--- src/rtl/wb_stage_multilane.sv ---
// wb_stage_multilane
// Writeback stage for a LANES-wide superscalar bundle (lane 0 is oldest).
// Holds the MEM2 -> WB stage register, performs per-lane load alignment and
// extension (including the LWL/LWR merge), selects the final result and
// drives the register-file write enables. It also tracks which lanes have
// already retired, so an instruction held across stalls writes and retires
// exactly once. It suppresses older same-bundle writes to the same
// destination and counts retired instructions.
//
// Ports:
//   clk, resetn         clock, asynchronous active-low reset
//   wb_flush            clear stage contents (priority over wb_wr)
//   wb_wr               load stage register from MEM2
//   wb_diswr            DCache stall, blocks RF write and commit this cycle
//   m2_*                per-lane MEM2 inputs (packed, lane i at slice i)
//   wb_valid/regwr/dst/pc  registered lane fields
//   wb_result           final writeback data
//   wb_final_wr         RF write enable per lane
//   wb_commit           lane retires this cycle
//   retire_cnt          running retired-instruction count (wraps)
module wb_stage_multilane #(
  parameter int LANES = 2,
  parameter int CNT_W = 32
) (
  input  logic                  clk,
  input  logic                  resetn,
  input  logic                  wb_flush,
  input  logic                  wb_wr,
  input  logic                  wb_diswr,
  input  logic [LANES-1:0]      m2_valid,
  input  logic [LANES-1:0]      m2_regwr,
  input  logic [5*LANES-1:0]    m2_dst,
  input  logic [32*LANES-1:0]   m2_pc,
  input  logic [32*LANES-1:0]   m2_result,
  input  logic [32*LANES-1:0]   m2_aluout,
  input  logic [32*LANES-1:0]   m2_dmout,
  input  logic [32*LANES-1:0]   m2_outb,
  input  logic [3*LANES-1:0]    m2_loadtype,
  input  logic [2*LANES-1:0]    m2_wbsel,
  output logic [LANES-1:0]      wb_valid,
  output logic [LANES-1:0]      wb_regwr,
  output logic [5*LANES-1:0]    wb_dst,
  output logic [32*LANES-1:0]   wb_pc,
  output logic [32*LANES-1:0]   wb_result,
  output logic [LANES-1:0]      wb_final_wr,
  output logic [LANES-1:0]      wb_commit,
  output logic [CNT_W-1:0]      retire_cnt
);

  logic [LANES-1:0]    r_valid;
  logic [LANES-1:0]    r_regwr;
  logic [5*LANES-1:0]  r_dst;
  logic [32*LANES-1:0] r_pc;
  logic [32*LANES-1:0] r_result;
  logic [2*LANES-1:0]  r_addr_lo;
  logic [32*LANES-1:0] r_dmout;
  logic [32*LANES-1:0] r_outb;
  logic [3*LANES-1:0]  r_loadtype;
  logic [2*LANES-1:0]  r_wbsel;
  logic [LANES-1:0]    r_committed;
  logic [CNT_W-1:0]    r_retire_cnt;

  logic [LANES-1:0]    w_commit;
  logic [LANES-1:0]    w_killed;
  logic [LANES-1:0]    w_final_wr;
  logic [32*LANES-1:0] w_result;
  logic [CNT_W-1:0]    w_pop;
  logic [2*LANES-1:0]  w_addr_lo;
  logic                w_unused_aluout;

  // Only the byte offset of the effective address is needed downstream.
  always_comb begin
    w_addr_lo = '0;
    for (int i = 0; i < LANES; i++) begin
      w_addr_lo[2*i +: 2] = m2_aluout[32*i +: 2];
    end
  end
  assign w_unused_aluout = ^m2_aluout;

  // Little-endian load alignment; k is the byte offset within the word.
  function automatic logic [31:0] load_ext(input logic [2:0]  lt,
                                           input logic [1:0]  k,
                                           input logic [31:0] dm,
                                           input logic [31:0] ob);
    logic [4:0]  sh_r;
    logic [4:0]  sh_l;
    logic [31:0] shifted;
    logic [7:0]  b;
    logic [15:0] h;
    sh_r    = {k, 3'b000};
    sh_l    = {~k, 3'b000};   // 8*(3-k)
    shifted = dm >> sh_r;
    b       = shifted[7:0];
    h       = k[1] ? dm[31:16] : dm[15:0];
    case (lt)
      3'd1:    load_ext = {{24{b[7]}}, b};
      3'd2:    load_ext = {24'd0, b};
      3'd3:    load_ext = {{16{h[15]}}, h};
      3'd4:    load_ext = {16'd0, h};
      3'd5:    load_ext = (dm << sh_l) | (ob & ((32'h1 << sh_l) - 32'h1));
      3'd6:    load_ext = (dm >> sh_r) | (ob & ~(32'hFFFF_FFFF >> sh_r));
      default: load_ext = dm;
    endcase
  endfunction

  always_comb begin
    w_commit   = r_valid & ~r_committed & {LANES{~wb_diswr}};
    w_killed   = '0;
    w_final_wr = '0;
    w_result   = '0;
    w_pop      = '0;
    for (int i = 0; i < LANES; i++) begin
      // A younger writer of the same register makes this lane's write dead.
      for (int j = i + 1; j < LANES; j++) begin
        if (r_valid[j] && r_regwr[j] && (r_dst[5*j +: 5] == r_dst[5*i +: 5])) begin
          w_killed[i] = 1'b1;
        end
      end
      w_final_wr[i] = w_commit[i] & r_regwr[i] & (r_dst[5*i +: 5] != 5'd0) & ~w_killed[i];
      w_result[32*i +: 32] = (r_wbsel[2*i +: 2] == 2'b11)
                           ? load_ext(r_loadtype[3*i +: 3], r_addr_lo[2*i +: 2],
                                      r_dmout[32*i +: 32], r_outb[32*i +: 32])
                           : r_result[32*i +: 32];
      w_pop = w_pop + CNT_W'(w_commit[i]);
    end
  end

  always_ff @(posedge clk or negedge resetn) begin
    if (!resetn) begin
      r_valid      <= '0;
      r_regwr      <= '0;
      r_dst        <= '0;
      r_pc         <= '0;
      r_result     <= '0;
      r_addr_lo    <= '0;
      r_dmout      <= '0;
      r_outb       <= '0;
      r_loadtype   <= '0;
      r_wbsel      <= '0;
      r_committed  <= '0;
      r_retire_cnt <= '0;
    end else begin
      if (wb_flush) begin
        r_valid     <= '0;
        r_regwr     <= '0;
        r_dst       <= '0;
        r_pc        <= '0;
        r_result    <= '0;
        r_addr_lo   <= '0;
        r_dmout     <= '0;
        r_outb      <= '0;
        r_loadtype  <= '0;
        r_wbsel     <= '0;
        r_committed <= '0;
      end else if (wb_wr) begin
        r_valid     <= m2_valid;
        r_regwr     <= m2_regwr;
        r_dst       <= m2_dst;
        r_pc        <= m2_pc;
        r_result    <= m2_result;
        r_addr_lo   <= w_addr_lo;
        r_dmout     <= m2_dmout;
        r_outb      <= m2_outb;
        r_loadtype  <= m2_loadtype;
        r_wbsel     <= m2_wbsel;
        r_committed <= '0;
      end else begin
        // Held contents remember what already retired.
        r_committed <= r_committed | w_commit;
      end
      r_retire_cnt <= r_retire_cnt + w_pop;
    end
  end

  assign wb_valid    = r_valid;
  assign wb_regwr    = r_regwr;
  assign wb_dst      = r_dst;
  assign wb_pc       = r_pc;
  assign wb_result   = w_result;
  assign wb_final_wr = w_final_wr;
  assign wb_commit   = w_commit;
  assign retire_cnt  = r_retire_cnt;

endmodule

--- config.mk ---
export PLATFORM = asap7
export DESIGN_NAME = wb_stage_multilane
export DESIGN_NICKNAME = d
export VERILOG_FILES = /design/src/rtl/wb_stage_multilane.sv
export SDC_FILE = /design/constraint.sdc
export NUM_CORES = 1
export LEC_CHECK = 0
export ABC_AREA = 1
export BUFFER_PORTS_ARGS = -buffer_cell BUFx2_ASAP7_75t_R
export CELL_PAD_IN_SITES_DETAIL_PLACEMENT = 2
export CELL_PAD_IN_SITES_GLOBAL_PLACEMENT = 2
export CORE_ASPECT_RATIO = 0.9
export CORE_MARGIN = 1
export CORE_UTILIZATION = 36
export CORNER = WC
export CTS_CLUSTER_SIZE = 25
export DETAILED_ROUTE_END_ITERATION = 16
export GPL_TIMING_DRIVEN = 0
export PLACE_DENSITY_LB_ADDON = 0.1
export SLEW_MARGIN = 5
export SYNTH_ARGS = -nofsm -noshare
export SYNTH_HDL_FRONTEND = slang
export SYNTH_SLANG_ARGS = --single-unit
--- constraint.sdc ---
# times in ps, capacitances in fF
create_clock -name clk -period 630 [get_ports clk]
set_input_delay 31.5 -clock clk [delete_from_list [all_inputs] [get_ports clk]]
set_output_delay 31.5 -clock clk [all_outputs]
set_load 0.5 [all_outputs]
--- asap7_excerpts/config.mk ---
# Excerpt of asap7/config.mk
# A value set with ?= is a default, which the design's own settings replace.
export DONT_USE_CELLS          = *x1p*_ASAP7* *xp*_ASAP7*
export DONT_USE_CELLS          += SDF* ICG*
export IO_PLACER_H             ?= M4
export IO_PLACER_V             ?= M5
export PLACE_DENSITY ?= 0.60
export MIN_ROUTING_LAYER       ?= M2
export MIN_CLK_ROUTING_LAYER   ?= M4
export MAX_ROUTING_LAYER       ?= M7
--- asap7_excerpts/tech.lef ---
# Excerpt of asap7/lef/asap7_tech_1x_201209.lef
LAYER M2
  TYPE ROUTING ;
  DIRECTION HORIZONTAL ;
  WIDTH 0.018 ;
  PITCH 0.045 0.036 ;
END M2
LAYER M3
  TYPE ROUTING ;
  DIRECTION VERTICAL ;
  PITCH 0.036 ;
  WIDTH 0.018 ;
END M3
LAYER M4
  TYPE ROUTING ;
  DIRECTION HORIZONTAL ;
  PITCH 0.048 ;
  WIDTH 0.024 ;
END M4
LAYER M5
  TYPE ROUTING ;
  DIRECTION VERTICAL ;
  PITCH 0.048 ;
  WIDTH 0.024 ;
END M5
LAYER M6
  TYPE ROUTING ;
  DIRECTION HORIZONTAL ;
  PITCH 0.064 ;
  WIDTH 0.032 ;
END M6
LAYER M7
  TYPE ROUTING ;
  DIRECTION VERTICAL ;
  PITCH 0.064 ;
  WIDTH 0.032 ;
  TYPE ROUTING ;
  DIRECTION VERTICAL ;
END M7
# Excerpt of asap7/lef/asap7sc7p5t_28_R_1x_220121a.lef
SITE asap7sc7p5t
  CLASS CORE ;
  SIZE 0.054 BY 0.270 ;
END asap7sc7p5t
--- asap7_excerpts/setRC.tcl ---
# Excerpt of asap7/setRC.tcl
# kohm/um and fF/um, for estimates until the routed wires are extracted.
set_layer_rc -layer M2 -resistance 4.62311E-02 -capacitance 1.84542E-01
set_layer_rc -layer M3 -resistance 3.63251E-02 -capacitance 1.53955E-01
set_layer_rc -layer M4 -resistance 2.03083E-02 -capacitance 1.89434E-01
set_layer_rc -layer M5 -resistance 1.93005E-02 -capacitance 1.71593E-01
set_layer_rc -layer M6 -resistance 1.18619E-02 -capacitance 1.76146E-01
set_layer_rc -layer M7 -resistance 1.25311E-02 -capacitance 1.47030E-01
set_wire_rc -signal -resistance 3.23151E-02 -capacitance 1.73323E-01
set_wire_rc -clock -resistance 5.13971E-02 -capacitance 1.44549E-01
--- asap7_excerpts/cells.lib ---
/* Parts of the Liberty data used for synthesis and timing (excerpt, values as in the source).
   Cells: for some kinds of gate, the type with the most instances after synthesis of run 1. It also
   covers part of the worst setup path after layout of run 1. Delay tables are given for some arcs
   of that path. Further tables are examples, with their first few index points only. Units and
   nominal conditions, the same in each file, are given once. Everything else is left out. */
/* asap7/lib/NLDM/asap7sc7p5t_AO_RVT_SS_nldm_211120.lib.gz */
library (asap7sc7p5t_AO_RVT_SS_nldm_211120) {
  delay_model : table_lookup;
  capacitive_load_unit (1,ff);
  leakage_power_unit : "1pW";
  time_unit : "1ps";
  voltage_unit : "1V";
  nom_temperature : 100;
  nom_voltage : 0.63;
  operating_conditions (PVT_0P63V_100C) {
    process : 1;
    temperature : 100;
    voltage : 0.63;
  }
  cell (AO22x1_ASAP7_75t_R) {
    area : 0.13122;
    leakage_power () {
      value : 1510.12;
    }
    pin (Y) {
      direction : output;
      function : "(A1 * A2) + (B1 * B2)";
      max_capacitance : 46.08;
    }
    pin (A1) {
      direction : input;
      capacitance : 0.347415;
    }
    pin (A2) {
      direction : input;
      capacitance : 0.380679;
    }
    pin (B1) {
      direction : input;
      capacitance : 0.36981;
    }
    pin (B2) {
      direction : input;
      capacitance : 0.395381;
    }
  }
}
/* asap7/lib/NLDM/asap7sc7p5t_INVBUF_RVT_SS_nldm_220122.lib.gz */
library (asap7sc7p5t_INVBUF_RVT_SS_nldm_211120) {
  lu_table_template (delay_template_7x7_x1) {
    variable_1 : input_net_transition;
    variable_2 : total_output_net_capacitance;
  }
  cell (BUFx2_ASAP7_75t_R) {
    area : 0.0729;
    pin (Y) {
      direction : output;
      function : "A";
      max_capacitance : 92.16;
      timing () {
        related_pin : "A";
        timing_sense : positive_unate;
        timing_type : combinational;
        cell_fall (delay_template_7x7_x1) {
          index_1 ("5, 10, 20, 40, 80, 160, 320");
          index_2 ("1.44, 2.88, 5.76, 11.52, 23.04, 46.08, 92.16");
          values ( \
            "27.6902, 32.3373, 40.2369, 54.6986, 82.7959, 138.678, 250.223", \
            "29.3422, 33.9744, 41.8852, 56.3616, 84.4575, 140.361, 251.908", \
            "32.9584, 37.607, 45.5072, 60.0092, 88.1342, 144.035, 255.588", \
            "39.9892, 44.6455, 52.5143, 66.8659, 94.9252, 150.788, 262.339", \
            "51.0861, 56.051, 64.2226, 78.8034, 106.827, 162.144, 273.686", \
            "65.5947, 71.0918, 79.6918, 94.6481, 122.853, 178.479, 288.892", \
            "84.2326, 90.3932, 99.7744, 115.247, 143.56, 199.475, 310.949" \
          );
        }
      }
    }
    pin (A) {
      direction : input;
      capacitance : 0.5065;
    }
  }
  cell (INVx1_ASAP7_75t_R) {
    area : 0.04374;
    leakage_power () {
      value : 707.158;
    }
    pin (Y) {
      direction : output;
      function : "!A";
      max_capacitance : 46.08;
    }
    pin (A) {
      direction : input;
      capacitance : 0.578766;
    }
  }
  cell (INVx4_ASAP7_75t_R) {
    area : 0.08748;
    pin (Y) {
      direction : output;
      function : "!A";
      max_capacitance : 184.32;
      timing () {
        related_pin : "A";
        timing_sense : negative_unate;
        timing_type : combinational;
        cell_fall (delay_template_7x7_x1) {
          index_1 ("5, 10, 20, 40, 80, 160, 320");
          index_2 ("2.88, 5.76, 11.52, 23.04, 46.08, 92.16, 184.32");
          values ( \
            "7.70976, 11.2413, 18.2451, 32.2159, 60.1782, 116.112, 227.898", \
            "9.56496, 13.1347, 20.1504, 34.0861, 62.0793, 117.882, 229.699", \
            "12.7485, 16.8706, 24.0388, 38.1007, 66.0984, 121.776, 233.512", \
            "17.1784, 22.9865, 31.6428, 45.6489, 73.6816, 129.7, 241.129", \
            "23.169, 31.2518, 43.417, 60.9618, 89.1489, 144.35, 255.389", \
            "31.1597, 42.3885, 59.3723, 84.2743, 119.596, 175.844, 287.706", \
            "41.7039, 57.6585, 81.3109, 115.935, 165.69, 236.954, 350.07" \
          );
        }
      }
    }
    pin (A) {
      direction : input;
      capacitance : 2.17094;
    }
  }
}
/* asap7/lib/NLDM/asap7sc7p5t_SEQ_RVT_SS_nldm_220123.lib */
library (asap7sc7p5t_SEQ_RVT_SS_nldm_220123) {
  power_lut_template (passive_power_template_7x1) {
    variable_1 : input_transition_time;
  }
  cell (DFFASRHQNx1_ASAP7_75t_R) {
    area : 0.37908;
    leakage_power () {
      value : 4004.39;
    }
    pin (QN) {
      direction : output;
      function : "IQN";
      max_capacitance : 46.08;
    }
    pin (CLK) {
      direction : input;
      capacitance : 0.433982;
      internal_power () {
        when : "(!D * !RESETN * !SETN * !QN)";
        rise_power (passive_power_template_7x1) {
          index_1 ("5, 10, 20");
          values ( \
            "0.212268, 0.210696, 0.208206" \
          );
        }
      }
    }
    pin (D) {
      direction : input;
      capacitance : 0.527811;
    }
    pin (RESETN) {
      direction : input;
      capacitance : 0.704025;
    }
    pin (SETN) {
      direction : input;
      capacitance : 1.02641;
    }
    ff (IQN,IQNN) {
      clear : "!SETN";
      clocked_on : "CLK";
      next_state : "!D";
      preset : "!RESETN";
    }
  }
}
/* asap7/lib/NLDM/asap7sc7p5t_SIMPLE_RVT_SS_nldm_211120.lib.gz */
library (asap7sc7p5t_SIMPLE_RVT_SS_nldm_211120) {
  cell (NAND2x1_ASAP7_75t_R) {
    area : 0.08748;
    leakage_power () {
      value : 1019.9;
    }
    pin (Y) {
      direction : output;
      function : "(!A) + (!B)";
      max_capacitance : 46.08;
    }
    pin (A) {
      direction : input;
      capacitance : 0.924899;
    }
    pin (B) {
      direction : input;
      capacitance : 0.924444;
    }
  }
  cell (NOR2x1_ASAP7_75t_R) {
    area : 0.08748;
    leakage_power () {
      value : 1352.53;
    }
    pin (Y) {
      direction : output;
      function : "(!A * !B)";
      max_capacitance : 46.08;
    }
    pin (A) {
      direction : input;
      capacitance : 0.940205;
    }
    pin (B) {
      direction : input;
      capacitance : 0.955654;
    }
  }
}
Word level (Yosys, flattened, before mapping)
Index checks and enable logic that the tools add are counted.
{"block": "word_totals", "ram_bits": 0, "romBits": 0, "latch_bits": 0, "output_inout_bits": 178, "memories": 0, "reg_bits": 318, "word_cells": 96, "input_bits": 349}
{"block": "classes", "n_reduce_logical": 5, "div_mod_pow": 0, "shifts": 8, "magnitude_cmp": 0, "n_bitwise": 23, "n_eq_ne": 15, "n_mux": 29, "n_addsub": 4, "multipliers": 0}
{"operator": "two-way mux 64 bit", "count": 8}
{"operator": "one-hot mux 32 bit (6 select lines)", "count": 2}
{"operator": "AND 32 bit", "count": 4}
{"operator": "OR 32 bit", "count": 4}
{"operator": "two-way mux 32 bit", "count": 2}
{"operator": "NOT 32 bit", "count": 2}
{"operator": "<< shifter 1 x 5 -> 32 bit (first input constant)", "count": 2}
{"operator": "<< shifter 32 x 5 -> 32 bit", "count": 2}
{"operator": ">> shifter 32 x 5 -> 32 bit", "count": 2}
{"operator": ">> shifter 32 x 5 -> 32 bit (first input constant)", "count": 2}
{"operator": "subtractor 32 x 1 -> 32 bit (second input constant)", "count": 2}
{"operator": "adder 32 x 2 -> 32 bit", "count": 1}
{"operator": "two-way mux 16 bit", "count": 2}
{"operator": "two-way mux 10 bit", "count": 2}
{"operator": "equality test 3 bit (second input constant)", "count": 6}
{"operator": "two-way mux 4 bit", "count": 4}
{"operator": "equality test 3 x 2 -> 1 bit (second input constant)", "count": 4}
{"operator": "two-way mux 2 bit", "count": 6}
{"operator": "two-way mux 6 bit", "count": 2}
{"operator": "nonzero test 5 bit", "count": 2}
{"operator": "equality test 3 x 1 -> 1 bit (second input constant)", "count": 2}
{"operator": "NOT 2 bit", "count": 3}
{"operator": "AND 1 bit", "count": 5}
{"operator": "equality test 5 bit", "count": 1}
{"operator": "other kinds (8)", "count": 12}

Logic depth before layout (Yosys ltp)
Gate-level depths: netlist of run 1.
{"block": "depth", "depth_word": 7, "depth_mapped": 11, "mapped_depth_nobuf": 11}

Worst setup path before layout of run 1
No wires, ideal clock.
{"block": "synth_timing", "kind": "register to register", "start": "register r_valid[1] (netlist: wb_valid[1])", "end": "register r_retire_cnt[31] (netlist: retire_cnt[31])", "path_stages_with_launch": 12, "synth_period_minus_slack_ps": 522.0, "setup_time_ps": 34.2, "arrival_ps": 487.8, "n_path_buf": 0, "path_slack_ps": 108.0, "path_cell_list": "DFFASRHQNx1 > NOR2x1 > AND2x2 > FAx1 > NOR2x1 > NAND2x1 > INVx1 > NAND2x1 > INVx1 > NAND2x1 > NOR2x1 > XOR2x2"}
{"block": "synth_between", "elab_chain_len": 4}
{"item": "start, declared", "line_no": "50", "text": "logic [LANES-1:0] r_valid;"}
{"item": "start signal, assigned", "line_no": "156", "text": "r_valid <= m2_valid;"}
{"item": "AND 2 bit (2 in a row)", "line_no": "107", "text": "w_commit = r_valid & ~r_committed & {LANES{~wb_diswr}};"}
{"item": "net wb_commit[1]", "line_no": "46", "text": "output logic [LANES-1:0] wb_commit,"}
{"item": "adder 1 x 1 -> 2 bit", "line_no": "124", "text": "w_pop = w_pop + CNT_W'(w_commit[i]);"}
{"item": "adder 32 x 2 -> 32 bit", "line_no": "171", "text": "r_retire_cnt <= r_retire_cnt + w_pop;"}
{"item": "end signal, assigned", "line_no": "171"}
{"item": "end, declared", "line_no": "61", "text": "logic [CNT_W-1:0] r_retire_cnt;"}
The timed path passes the listed nets, and every way through them passes these cells.
A chain may end at the register's enable or synchronous reset.

Worst setup path after layout of run 1
{"block": "layout_timing", "start": "register r_addr_lo[1]", "end": "output port wb_result[26]"}
{"block": "layout_between", "elab_chain_len": 7, "elab_cells_between_ends": 14, "cone_classes": "add/sub (1); shift (4); mux (3); bitwise (6)"}
{"item": "start, declared", "line_no": "55", "text": "logic [2*LANES-1:0] r_addr_lo;"}
{"item": "start signal, assigned", "line_no": "161", "text": "r_addr_lo <= w_addr_lo;"}
{"item": "NOT 2 bit", "line_no": "91", "text": "sh_l = {~k, 3'b000};"}
{"item": "<< shifter 1 x 5 -> 32 bit", "line_no": "100", "text": "3'd5: load_ext = (dm << sh_l) | (ob & ((32'h1 << sh_l) - 32'h1));"}
{"item": "subtractor 32 x 1 -> 32 bit", "line_no": "100"}
{"item": "AND 32 bit", "line_no": "100"}
{"item": "OR 32 bit", "line_no": "100"}
{"item": "one-hot mux 32 bit (6 select lines) *", "line_no": "95", "text": "case (lt)"}
{"item": "two-way mux 32 bit *", "line_no": "121", "text": "? load_ext(r_loadtype[3*i +: 3], r_addr_lo[2*i +: 2],"}
{"item": "end, declared", "line_no": "44", "text": "output logic [32*LANES-1:0] wb_result,"}
Every way passes the cells marked *; elsewhere a longest branch is shown, timed or not.

Cells and area after synthesis of run 1, for the excerpt's cell types
{"cell_type": "INVx1", "count": 336, "area_um2": 14.697}
{"cell_type": "DFFASRHQNx1", "count": 318, "area_um2": 120.547}
{"cell_type": "AO22x1", "count": 288, "area_um2": 37.791}
{"cell_type": "NOR2x1", "count": 239, "area_um2": 20.908}
{"cell_type": "NAND2x1", "count": 175, "area_um2": 15.309}
{"cell_type": "BUFx2", "count": 112, "area_um2": 8.165}
{"cell_type": "INVx4", "count": 2, "area_um2": 0.175}
{"cell_type": "types not in the excerpt (29)", "count": 618, "area_um2": 70.232}
{"cell_type": "total", "count": 2088, "area_um2": 287.824}

Worst setup path after layout of run 1, arc by arc
Extracted parasitics: loads include the wires, and delays are computed at the effective capacitance, not at the whole load.
{"block": "layout_launch", "kind": "register to output", "launch_clk_at_ps": 135.1}
{"cell_type": "DFFASRHQNx1", "arc": "CLK->QN", "edge_in_out": "rise->rise", "input_wire_delay_ps": 0.0, "input_transition_ps": 23.3, "fanout": 1, "output_load_fF": 1.08, "cell_delay_ps": 86.1}
{"cell_type": "BUFx3", "arc": "A->Y", "edge_in_out": "rise->rise", "input_wire_delay_ps": 0.2, "input_transition_ps": 35.2, "fanout": 10, "output_load_fF": 11.82, "cell_delay_ps": 54.8}
{"cell_type": "INVx4", "arc": "A->Y", "edge_in_out": "rise->fall", "input_wire_delay_ps": 2.4, "input_transition_ps": 65.6, "fanout": 9, "output_load_fF": 10.23, "cell_delay_ps": 34.8}
{"cell_type": "NAND2x1", "arc": "B->Y", "edge_in_out": "fall->rise", "input_wire_delay_ps": 1.8, "input_transition_ps": 46.8, "fanout": 3, "output_load_fF": 3.24, "cell_delay_ps": 43.8}
{"cell_type": "AOI21x1", "arc": "A1->Y", "edge_in_out": "rise->fall", "input_wire_delay_ps": 0.3, "input_transition_ps": 64.5, "fanout": 1, "output_load_fF": 1.17, "cell_delay_ps": 28.4}
{"cell_type": "AOI21x1", "arc": "B->Y", "edge_in_out": "fall->rise", "input_wire_delay_ps": 0.1, "input_transition_ps": 30.3, "fanout": 3, "output_load_fF": 5.26, "cell_delay_ps": 51.3}
{"cell_type": "BUFx3", "arc": "A->Y", "edge_in_out": "rise->rise", "input_wire_delay_ps": 1.7, "input_transition_ps": 89.6, "fanout": 5, "output_load_fF": 5.98, "cell_delay_ps": 56.2}
{"cell_type": "NAND2x1", "arc": "B->Y", "edge_in_out": "rise->fall", "input_wire_delay_ps": 0.6, "input_transition_ps": 36.9, "fanout": 1, "output_load_fF": 1.93, "cell_delay_ps": 24.3}
{"cell_type": "OAI21x1", "arc": "A2->Y", "edge_in_out": "fall->rise", "input_wire_delay_ps": 0.4, "input_transition_ps": 28.6, "fanout": 1, "output_load_fF": 1.64, "cell_delay_ps": 26.8}
{"cell_type": "NAND2x1", "arc": "B->Y", "edge_in_out": "rise->fall", "input_wire_delay_ps": 0.2, "input_transition_ps": 37.1, "fanout": 1, "output_load_fF": 1.11, "cell_delay_ps": 19.6}
{"cell_type": "BUFx2", "arc": "A->Y", "edge_in_out": "fall->fall", "input_wire_delay_ps": 0.2, "input_transition_ps": 21.3, "fanout": 1, "output_load_fF": 1.10, "cell_delay_ps": 32.3}
{"block": "layout_capture", "arrival_ps": 601.5, "required_time_ps": 598.5, "path_slack_ps": -3.0}

==> results of run 1 <==
-- registers in the layout, indices dropped and copies added, names as in the netlist --
name         flops
r_dmout         64
wb_regwr         2
retire_cnt      32
r_addr_lo        4
r_wbsel          4
r_result        64
r_loadtype       6
r_outb          64
r_committed      2
wb_valid         2
wb_dst          10
wb_pc           64
-- report_power, final --
group | switching (W) | internal, W
clock network | 0.000193 | 0.000222
logic | 0.000206 | 0.000175
registers | 0.0000256 | 0.000344
-- metal layers --
metal / vias up / track usage / wire (µm)
M7: - / 0 / 13
M3: 2983 / 0.353 / 7980
M4: 508 / 0.0451 / 1920
M1: 10386 / - / -
M6: 4 / 0 / 4
M5: 10 / 0.0431 / 696
M2: 18062 / 0.374 / 4940
-- cells in the final DEF (no fill, tap or decap), types with 23 or more instances in the layout --
cell type / synthesis / layout
AOI211x1: 23 / 23
BUFx2: 112 / 1598
BUFx3: 12 / 27
INVx1: 336 / 326
DFFASRHQNx1: 318 / 318
AND3x1: 45 / 43
OA21x2: 70 / 70
NOR2x1: 239 / 239
AO22x1: 288 / 288
AOI21x1: 123 / 123
OAI21x1: 132 / 132
NAND2x1: 175 / 158
AND2x2: 50 / 50
TIEHIx1: 1 / 318
AO21x1: 47 / 47
-- worst max-delay path: cells and delay by family (launching register included) --
family,cells,cell delay [ps]
AO/OA/AOI/OAI,3,107
AND/OR/NAND/NOR,3,88
flip-flops,1,86
buffers and inverters,4,178
-- worst paths after layout --
check | cells past startpoint | start | slack [ps] | endpoint
worst min register to register | 2 | retire_cnt[31] | 113 | retire_cnt[31]
max in group asynchronous | 9 | resetn | 281 | r_dmout[3]
worst min-delay path | 5 | m2_outb[7] | 4 | r_outb[7]
min in group asynchronous | 6 | resetn | 15 | r_outb[42]
worst max register to register | 12 | wb_valid[0] | 11 | retire_cnt[31]
worst max-delay path | 10 | r_addr_lo[1] | -3 | wb_result[26]
-- kinds of logic (layout without fill, tap and decap cells) --
group / count (synthesis) / after routing / share of synthesized area
flip-flops: 318 / 318 / 0.419
buffers and inverters: 474 / 2049 / 0.0873
AND/OR/NAND/NOR: 552 / 553 / 0.174
other: 1 / 318 / 0.000152
adder cells (fa/ha/maj): 1 / 1 / 0.000709
XOR/XNOR: 27 / 27 / 0.0150
AO/OA/AOI/OAI: 715 / 715 / 0.304
-- area by class of cell --
type                    count  area, µm²  area share
repair buffers           1536        115       0.263
clock buffers              34       8.44      0.0193
inverters                 346       15.6      0.0358
flip-flops and latches    318        121       0.276
tie cells                 318       13.9      0.0319
well taps                 248       7.23      0.0166
plain buffers             128       11.3      0.0259
clock inverters             5       1.15     0.00264
multi-input cells        1296        143       0.329
-- timing repair --
action / 4_1_cts / 5_1_grt
pin swaps: 6 / 10
hold buffers: 641 / 373
endpoints found under the setup margin: 65 / 75
hold endpoints to repair: 433 / 196
setup buffers: 24 / 22
gates cloned: 0 / 3
-- through the flow --
step	cell area, µm²	cells	hold slack [ps]	setup WS, ps
after floorplan	302	2405	3.25	108
after global placement	343	3119	65.8	-489
after detailed placement	346	3127	44.6	6.11
after CTS	405	3831	-79.0	-4.48
after global routing	436	4229	-1.01	-25.3
final	436	4229	4.42	-2.97
==> results.py, run 1 <==
metrics = {
    "run_status": {
        "status": "finished with violations",
        "violations": "setup timing",
    },
    "job": {
        "maxCapViolCount": 0,
    },
    "grt": {
        "grt_pass1_vias": 26818,
        "grt_pass1_wl_mm": 18.4,
        "grt_max_degree": 62,
        "grt.total_usage": 0.167,
        "grt_remaining_overflow": 0,
    },
    "detailed_routing": {
        "route.detailed.drc": 0,
        "num_vias": 31953,
        "wl_per_cell_um": 3.68,
        "first_pass_iters": 4,
        "ant_nets": 0,
        "drt_iter0_drc": 617,
        "routed_wl_mm": 15.6,
        "vias_per_cell": 7.56,
    },
    "cts": {
        "cts_buffer_depth": 3,
        "cts.sinks": 318,
        "cts_root_buf": "BUFx8",
        "clk_pin_slew_ps": 26,
        "cts_max_level": 1,
        "cts_tree": "done",
        "clk_latency_ps": 142,
        "numCtsBuffers": 22,
    },
    "synthesis": {
        "synth_top_area_cell": "DFFASRHQNx1",
        "async_flop_share": 1.00,
        "avgSynthCellArea_um2": 0.138,
        "syn_inst": 2088,
        "synth_common_cells": "INVx1 (336), DFFASRHQNx1 (318), AO22x1 (288)",
        "ys_ff_latch": 318,
        "ys.flop_type": "DFFASRHQNx1",
        "yosys-top-cells-area": "DFFASRHQNx1 (42%), AO22x1 (13%), NOR2x1 (7.3%)",
        "seq_area_frac_synth": 0.419,
        "ys_warn_count": 1,
        "ys_types": 36,
        "netlist_area_um2": 288,
        "netlist.area_leader.share": 0.419,
        "synth_most_common_cell": "INVx1",
    },
    "die": {
        "floorplan.rows": 99,
        "io_pins": 527,
        "die_x_um": 31.8,
        "die_h_um": 28.8,
        "coreArea_um2": 795,
        "dieArea_um2": 917,
        "initial_core_util": 0.362,
    },
    "timing": {
        "finalWorstSetupSlack_ps": -2.97,
        "timing_worst_slew_pin_value_ps": 218,
        "post-route-period-util": 1.00,
        "setup_violations": 3,
        "rsz0062_at_grt": "yes",
        "hold_violations": 0,
        "drv_slew": 0,
        "slew_headroom": 0.320,
        "final.setup.tns_ps": -3.42,
        "max_freq_mhz": 1580,
        "post-route-min-period_ps": 633,
        "finalClockSkew_ps": 18.6,
    },
    "setup_path": {
        "crit_arrival_ps": 601,
        "crit_path_end_kind": "output port",
        "critPathKind": "flip-flop to output port",
        "critPathMaxStageDelay_ps": 86,
        "slowest_stage": "DFFASRHQNx1",
        "required_ps": 599,
        "crit_fanout": 10,
        "path_common_cell": "NAND2x1",
        "crit_chain": "BUFx3 -> INVx4 -> NAND2x1 -> AOI21x1 -> AOI21x1 -> BUFx3 -> NAND2x1 -> OAI21x1 -> NAND2x1 -> BUFx2",
        "startpoint_type": "flip-flop",
    },
    "finish": {
        "finalCoreUtilization": 0.549,
        "final_nets": 4316,
        "area_growth_pct": 51.6,
        "nFillCells": 5917,
        "drive_above_1_share": 0.479,
        "antenna_cells": 0,
    },
    "power": {
        "powerDensity_nw_per_um2": 2680,
        "leakage_nw": 4820,
        "finalPower_w": 0.00117,
        "max-vdd-ir-drop_mv": 1.80,
    },
    "placed_design": {
        "place.gp.congestion": 0.638,
        "dp_hpwl_mm": 8.54,
        "port_buffers": 466,
    },
    "worst_hold_path": {
        "hold_path_class": "input pin to flip-flop",
    },
}
Note: power is estimated with default switching activity, not from simulation.
==> inputs of run 2 (changes only) <==
--- a/config.mk
+++ b/config.mk
@@ -13,9 +13,8 @@
 export CORE_MARGIN = 1
 export CORE_UTILIZATION = 36
 export CORNER = WC
-export CTS_CLUSTER_SIZE = 25
 export DETAILED_ROUTE_END_ITERATION = 16
-export GPL_TIMING_DRIVEN = 0
+export GPL_TIMING_DRIVEN = 1
 export PLACE_DENSITY_LB_ADDON = 0.1
 export SLEW_MARGIN = 5
 export SYNTH_ARGS = -nofsm -noshare
==> run 2 against run 1 <==
- the run still ends with setup timing unresolved
- sequential share of layout area is 0.61 points higher
- sequential power barely moved
- critical endpoint unchanged
- cell count is 2.5% lower
- first-iteration DRC count down 1.8%
- largest power group unchanged
- clock skew decreased by 1.9 ps
- non-clock buffer count shrank 107
- critical path type unchanged
==> results.py, run 2 (synthesized netlist as in run 1, its figures left out) <==
metrics = {
    "finish": {
        "final_nets": 4208,
        "antenna_cells": 0,
        "nFillCells": 5894,
        "drive_above_1_share": 0.464,
        "area_growth_pct": 48.4,
        "final_cell_mix": "BUFx2 (1,498), INVx1 (328), DFFASRHQNx1 (318), TIEHIx1 (318), AO22x1 (288)",
        "layout_commonest_cell": "BUFx2",
        "stdcell_count": 4122,
        "design_area_um2": 427,
    },
    "cts": {
        "cts.sinks": 318,
        "clk_pin_slew_ps": 27,
        "numCtsBuffers": 22,
        "clk_latency_ps": 138,
        "cts_max_level": 1,
        "cts_root_buf": "BUFx8",
        "cts_tree": "done",
        "cts_buffer_depth": 3,
    },
    "power": {
        "power.switching_w": 0.000413,
        "leakage_nw": 4660,
        "power_frac_comb": 0.311,
        "finalPower_w": 0.00116,
        "intPower_w": 0.000743,
        "powerDensity_nw_per_um2": 2720,
        "p_seq_frac": 0.318,
        "max-vdd-ir-drop_mv": 1.64,
        "p_sw_frac": 0.356,
        "power_frac_clock": 0.371,
    },
    "timing": {
        "drv_slew": 0,
        "holdWs_ps": 0.866,
        "hold_violations": 0,
        "finalClockSkew_ps": 16.7,
        "post-route-period-util": 1.01,
        "timing_worst_slew_pin_value_ps": 276,
        "max_freq_mhz": 1580,
        "post-route-min-period_ps": 635,
        "rsz0062_at_grt": "yes",
        "setup_violations": 4,
        "finalWorstSetupSlack_ps": -4.92,
        "slew_headroom": 0.139,
    },
    "placed_design": {
        "place_inst": 3046,
        "port_buffers": 466,
        "place_area_um2": 339,
        "dp_hpwl_mm": 7.32,
        "dp_slack_ps": 51.7,
        "place.gp.congestion": 0.588,
    },
    "detailed_routing": {
        "wl_m4_mm": 1.49,
        "route.detailed.drc": 0,
        "routed_wl_mm": 13.8,
        "num_vias": 30318,
        "wl_m2_mm": 4.64,
        "wl_per_cell_um": 3.36,
        "first_pass_iters": 4,
        "ant_nets": 0,
        "drt_iter0_drc": 606,
        "dr_wl_m3_mm": 7.14,
        "vias_per_cell": 7.36,
    },
    "setup_path": {
        "critPathKind": "flip-flop to output port",
        "timing.rr.start": "wb_valid[1]",
        "crit_arrival_ps": 603,
        "crit_fanout": 27,
        "crit_start": "r_loadtype[1]",
        "required_ps": 599,
        "crit_path_end_kind": "output port",
        "startpoint_type": "flip-flop",
    },
    "run_status": {
        "violations": "setup timing",
        "status": "finished with violations",
    },
    "worst_hold_path": {
        "hold_path_class": "input pin to flip-flop",
        "min_from": "m2_dmout[1]",
    },
    "grt": {
        "grt_max_degree": 107,
        "grt_pass1_wl_mm": 16.8,
        "grt_remaining_overflow": 0,
        "grt.total_usage": 0.150,
        "grt_pass1_vias": 25908,
    },
    "die": {
        "coreArea_um2": 795,
        "die_x_um": 31.8,
        "die_h_um": 28.8,
        "io_pins": 527,
        "dieArea_um2": 917,
        "floorplan.rows": 99,
        "initial_core_util": 0.362,
    },
    "job": {
        "maxCapViolCount": 0,
    },
}
==> run 2: layout make-up <==
cell class              instances  area, µm²  area share
tie cells                     318       13.9      0.0326
well taps                     248       7.23      0.0169
clock buffers                  32       8.72      0.0204
repair buffers               1557        117       0.274
multi-input cells            1295        143       0.335
flip-flops and latches        318        121       0.282
inverters                     346       15.6      0.0365
clock inverters                 8       1.14     0.00266
==> run 2: layer usage <==
metal	GRT usage	vias to the layer above	part of all wire
M7	0	-	0.000072
M6	0	2	0
M5	0.0420	4	0.041
M4	0.0369	414	0.11
M3	0.307	2442	0.52
M2	0.347	17286	0.34
M1	-	10170	-
==> run 2: power by group through the flow <==
| stage | clock network [W] | registers (W) | logic [W] |
|---|---|---|---|
| floorplan | 0 | 0.000368 | 0.000162 |
| global placement | 0 | 0.000372 | 0.000240 |
| detailed placement | 0 | 0.000372 | 0.000243 |
| CTS | 0.000425 | 0.000365 | 0.000302 |
| global route | 0.000444 | 0.000370 | 0.000373 |
| finish | 0.000430 | 0.000369 | 0.000361 |
==> run 2: final timing paths <==
path	slack [ps]	cells after the start	to
max	-5	9	wb_result[26]
min	0.9	5	r_dmout[1]
max reg2reg	36	11	retire_cnt[31]
min reg2reg	114	2	retire_cnt[31]
max in group asynchronous	508	5	r_result[4]
min in group asynchronous	13	5	r_addr_lo[1]
==> run 2: stage by stage <==
step / utilization / setup TNS [ps]
after detailed placement: 0.426 / 0
after CTS: 0.500 / -0.774
final: 0.537 / -9.34
after global placement: 0.426 / 0
after global routing: 0.537 / -342
after floorplan: - / 0
==> run 2: what timing repair did <==
item | CTS | global route
endpoints found under the setup margin | 64 | 63
pin swaps | 3 | 10
endpoints found under the hold margin | 351 | 187
cloned | 2 | 1
setup buffers | 22 | 17
hold buffers | 625 | 369
==> run 2: critical path, stage by stage, from the launching register on <==
cell	delay (ps)
DFFASRHQNx1	116
INVx2	49
NAND2x2	33
OAI21x1	29
NOR2x2	34
INVx4	48
OA21x2	60
OAI21x1	23
NAND2x1	22
BUFx2	30
==> inputs of run 3 (changes only) <==
--- a/config.mk
+++ b/config.mk
@@ -5,7 +5,7 @@
 export SDC_FILE = /design/constraint.sdc
 export NUM_CORES = 1
 export LEC_CHECK = 0
-export ABC_AREA = 1
+export ABC_AREA = 0
 export BUFFER_PORTS_ARGS = -buffer_cell BUFx2_ASAP7_75t_R
 export CELL_PAD_IN_SITES_DETAIL_PLACEMENT = 2
 export CELL_PAD_IN_SITES_GLOBAL_PLACEMENT = 2
@@ -14,6 +14,7 @@
 export CORE_UTILIZATION = 36
 export CORNER = WC
 export DETAILED_ROUTE_END_ITERATION = 16
+export GPL_ROUTABILITY_DRIVEN = 0
 export GPL_TIMING_DRIVEN = 1
 export PLACE_DENSITY_LB_ADDON = 0.1
 export SLEW_MARGIN = 5
==> run 3 against run 2 <==
- the flow still finishes with violations (setup timing)
- register-to-register slack worse by 49 ps
- non-clock buffer count down 166
- first-iteration DRC count up 26%
- combinational power up 6.1%
==> results.py, run 3 <==
metrics = {
    "synthesis": {
        "synth_top_area_cell": "DFFASRHQNx1",
        "async_flop_share": 1.00,
        "seq_area_frac_synth": 0.402,
        "netlist_area_um2": 300,
        "ys_warn_count": 1,
        "syn_inst": 2255,
        "avgSynthCellArea_um2": 0.133,
        "ys_types": 38,
        "synth_common_cells": "NAND2x1 (377), OA21x2 (359), NOR2x1 (324)",
        "synth_most_common_cell": "NAND2x1",
        "ys_ff_latch": 318,
        "ys.flop_type": "DFFASRHQNx1",
        "netlist.area_leader.share": 0.402,
        "yosys-top-cells-area": "DFFASRHQNx1 (40%), OA21x2 (12%), NAND2x1 (11%)",
    },
    "timing": {
        "setup_violations": 6,
        "post-route-period-util": 1.02,
        "drv_slew": 0,
        "hold_violations": 0,
        "post-route-min-period_ps": 643,
        "finalClockSkew_ps": 7.98,
        "finalWorstSetupSlack_ps": -12.9,
        "max_freq_mhz": 1560,
        "timing_worst_slew_pin_value_ps": 273,
        "slew_headroom": 0.146,
        "rsz0062_at_grt": "yes",
    },
    "grt": {
        "grt_max_degree": 73,
        "grt_remaining_overflow": 0,
        "grt_pass1_vias": 27136,
        "grt_pass1_wl_mm": 17.4,
        "grt.total_usage": 0.149,
    },
    "power": {
        "power_frac_comb": 0.329,
        "power_frac_clock": 0.346,
        "p_sw_frac": 0.352,
        "power.switching_w": 0.000409,
        "max-vdd-ir-drop_mv": 1.67,
        "powerDensity_nw_per_um2": 2750,
        "p_seq_frac": 0.324,
        "leakage_nw": 4540,
        "intPower_w": 0.000748,
        "finalPower_w": 0.00116,
    },
    "die": {
        "initial_core_util": 0.362,
        "floorplan.rows": 101,
        "dieArea_um2": 952,
        "die_x_um": 32.4,
        "die_h_um": 29.4,
        "io_pins": 527,
        "coreArea_um2": 828,
    },
    "detailed_routing": {
        "vias_per_cell": 7.38,
        "num_vias": 30102,
        "drt_iter0_drc": 764,
        "wl_per_cell_um": 3.29,
        "route.detailed.drc": 0,
        "ant_nets": 0,
        "first_pass_iters": 5,
        "routed_wl_mm": 13.4,
    },
    "cts": {
        "cts_max_level": 1,
        "cts_root_buf": "BUFx8",
        "clk_latency_ps": 136,
        "cts_tree": "done",
        "clk_pin_slew_ps": 26,
        "cts_buffer_depth": 3,
        "numCtsBuffers": 21,
        "cts.sinks": 318,
    },
    "worst_hold_path": {
        "hold-path-cell-count": 6,
        "worstHoldEndpoint": "r_dmout[61]",
        "hold_path_class": "input pin to flip-flop",
        "min_from": "m2_dmout[61]",
    },
    "finish": {
        "drive_above_1_share": 0.526,
        "layout_commonest_cell": "BUFx2",
        "antenna_cells": 0,
        "final_nets": 4161,
        "area_growth_pct": 41.2,
        "final_cell_mix": "BUFx2 (1,329), NAND2x1 (371), OA21x2 (359)",
        "finalCoreUtilization": 0.511,
        "design_area_um2": 423,
    },
    "placed_design": {
        "port_buffers": 466,
        "place_area_um2": 348,
        "dp_hpwl_mm": 7.35,
    },
    "setup_path": {
        "critPathKind": "flip-flop to flip-flop",
        "crit_fanout": 6,
        "cp.buffers_inverters": 1,
        "crit_path_end_kind": "flip-flop",
        "r2r-end": "retire_cnt[20]",
        "reg2reg_slack_ps": -13,
        "critPathMaxStageDelay_ps": 104,
        "required_ps": 732,
        "crit_chain": "INVx1 -> AND3x1 -> FAx1 -> OR4x2 -> OR3x2 -> OR4x2 -> OR5x1 -> XNOR2x1",
        "path_common_cell": "OR4x2",
        "slowest_stage": "DFFASRHQNx1",
        "timing.rr.start": "wb_valid[0]",
        "reg2reg_depth": 8,
        "startpoint_type": "flip-flop",
        "crit_arrival_ps": 745,
        "crit_family": "simple AND/OR/NAND/NOR gates",
    },
    "run_status": {
        "status": "finished with violations",
        "violations": "setup timing",
    },
    "job": {
        "maxCapViolCount": 0,
    },
}
==> run 3: through the flow <==
step / hold WS [ps] / worst slack, ps / std cells / setup TNS (ps)
final: 8.13 / -12.9 / 4079 / -49.3
after CTS: -52.7 / -0.545 / 3880 / -0.545
after global routing: -0.136 / -8.64 / 4079 / -43.3
after floorplan: 3.25 / 2.84 / 2572 / 0
after global placement: 65.2 / 37.7 / 3171 / 0
after detailed placement: 65.9 / 32.3 / 3171 / 0
==> run 3: how the worst max path moves through the flow <==
stage / start / end / slack [ps] / depth (start not counted)
2_1_floorplan: wb_valid[1] / retire_cnt[20] / 3 / 8
3_3_place_gp: wb_valid[0] / retire_cnt[25] / 38 / 8
3_5_place_dp: wb_valid[0] / retire_cnt[25] / 32 / 8
4_1_cts: r_loadtype[1] / wb_result[30] / -0.5 / 7
5_1_grt: wb_valid[0] / retire_cnt[20] / -9 / 8
6_report: wb_valid[0] / retire_cnt[20] / -13 / 8
==> run 3: timing repair <==
item / 4_1_cts / 5_1_grt
hold buffers: 648 / 173
setup endpoints to repair: 63 / 69
endpoints found under the hold margin: 359 / 89
gates cloned: 3 / 4
setup buffers: 20 / 22
pin swaps: 3 / 18
==> run 3: cells by family (layout without fill, tap and decap cells) <==
kind of cell	count (synthesis)	in the layout	share of synthesized area
XOR/XNOR	29	29	0.0157
other	1	318	0.000146
adder cells (fa/ha/maj)	1	1	0.000681
AND/OR/NAND/NOR	854	857	0.252
flip-flops	318	318	0.402
AO/OA/AOI/OAI	682	682	0.258
buffers and inverters	370	1621	0.0714
==> run 3: layer usage <==
metal	up-vias	routed length, µm	track usage
M1	10306	-	-
M3	2176	6870	0.308
M2	17292	4800	0.351
M4	322	1380	0.0420
M6	2	0	0
M7	-	0	0
M5	4	367	0.0243
==> run 3: worst register-to-register path: cells and delay by family (launching register included) <==
family,cells,stage delay (ps)
buf+inv,1,35
xor+xnor,1,24
simple gates,5,394
flops,1,104
fa+ha+maj,1,50
==> run 3: area by class of cell <==
type,count,area (µm²)
Clock inverter,7,0.612
Clock buffer,31,8.16
Fill cell,5987,404
Inverter,192,8.54
Tie cell,318,13.9
Sequential cell,318,121
Tap cell,253,7.38
Multi-Input combinational cell,1569,159
Timing Repair Buffer,1391,105
==> run 3: power by group through the flow <==
stage                     Combinational, W  Clock, W  Sequential [W]
after floorplan                   0.000203         0        0.000370
after global placement            0.000281         0        0.000378
after detailed placement          0.000285         0        0.000379
after CTS                         0.000344  0.000401        0.000372
after global routing              0.000397  0.000418        0.000377
final                             0.000383  0.000402        0.000377
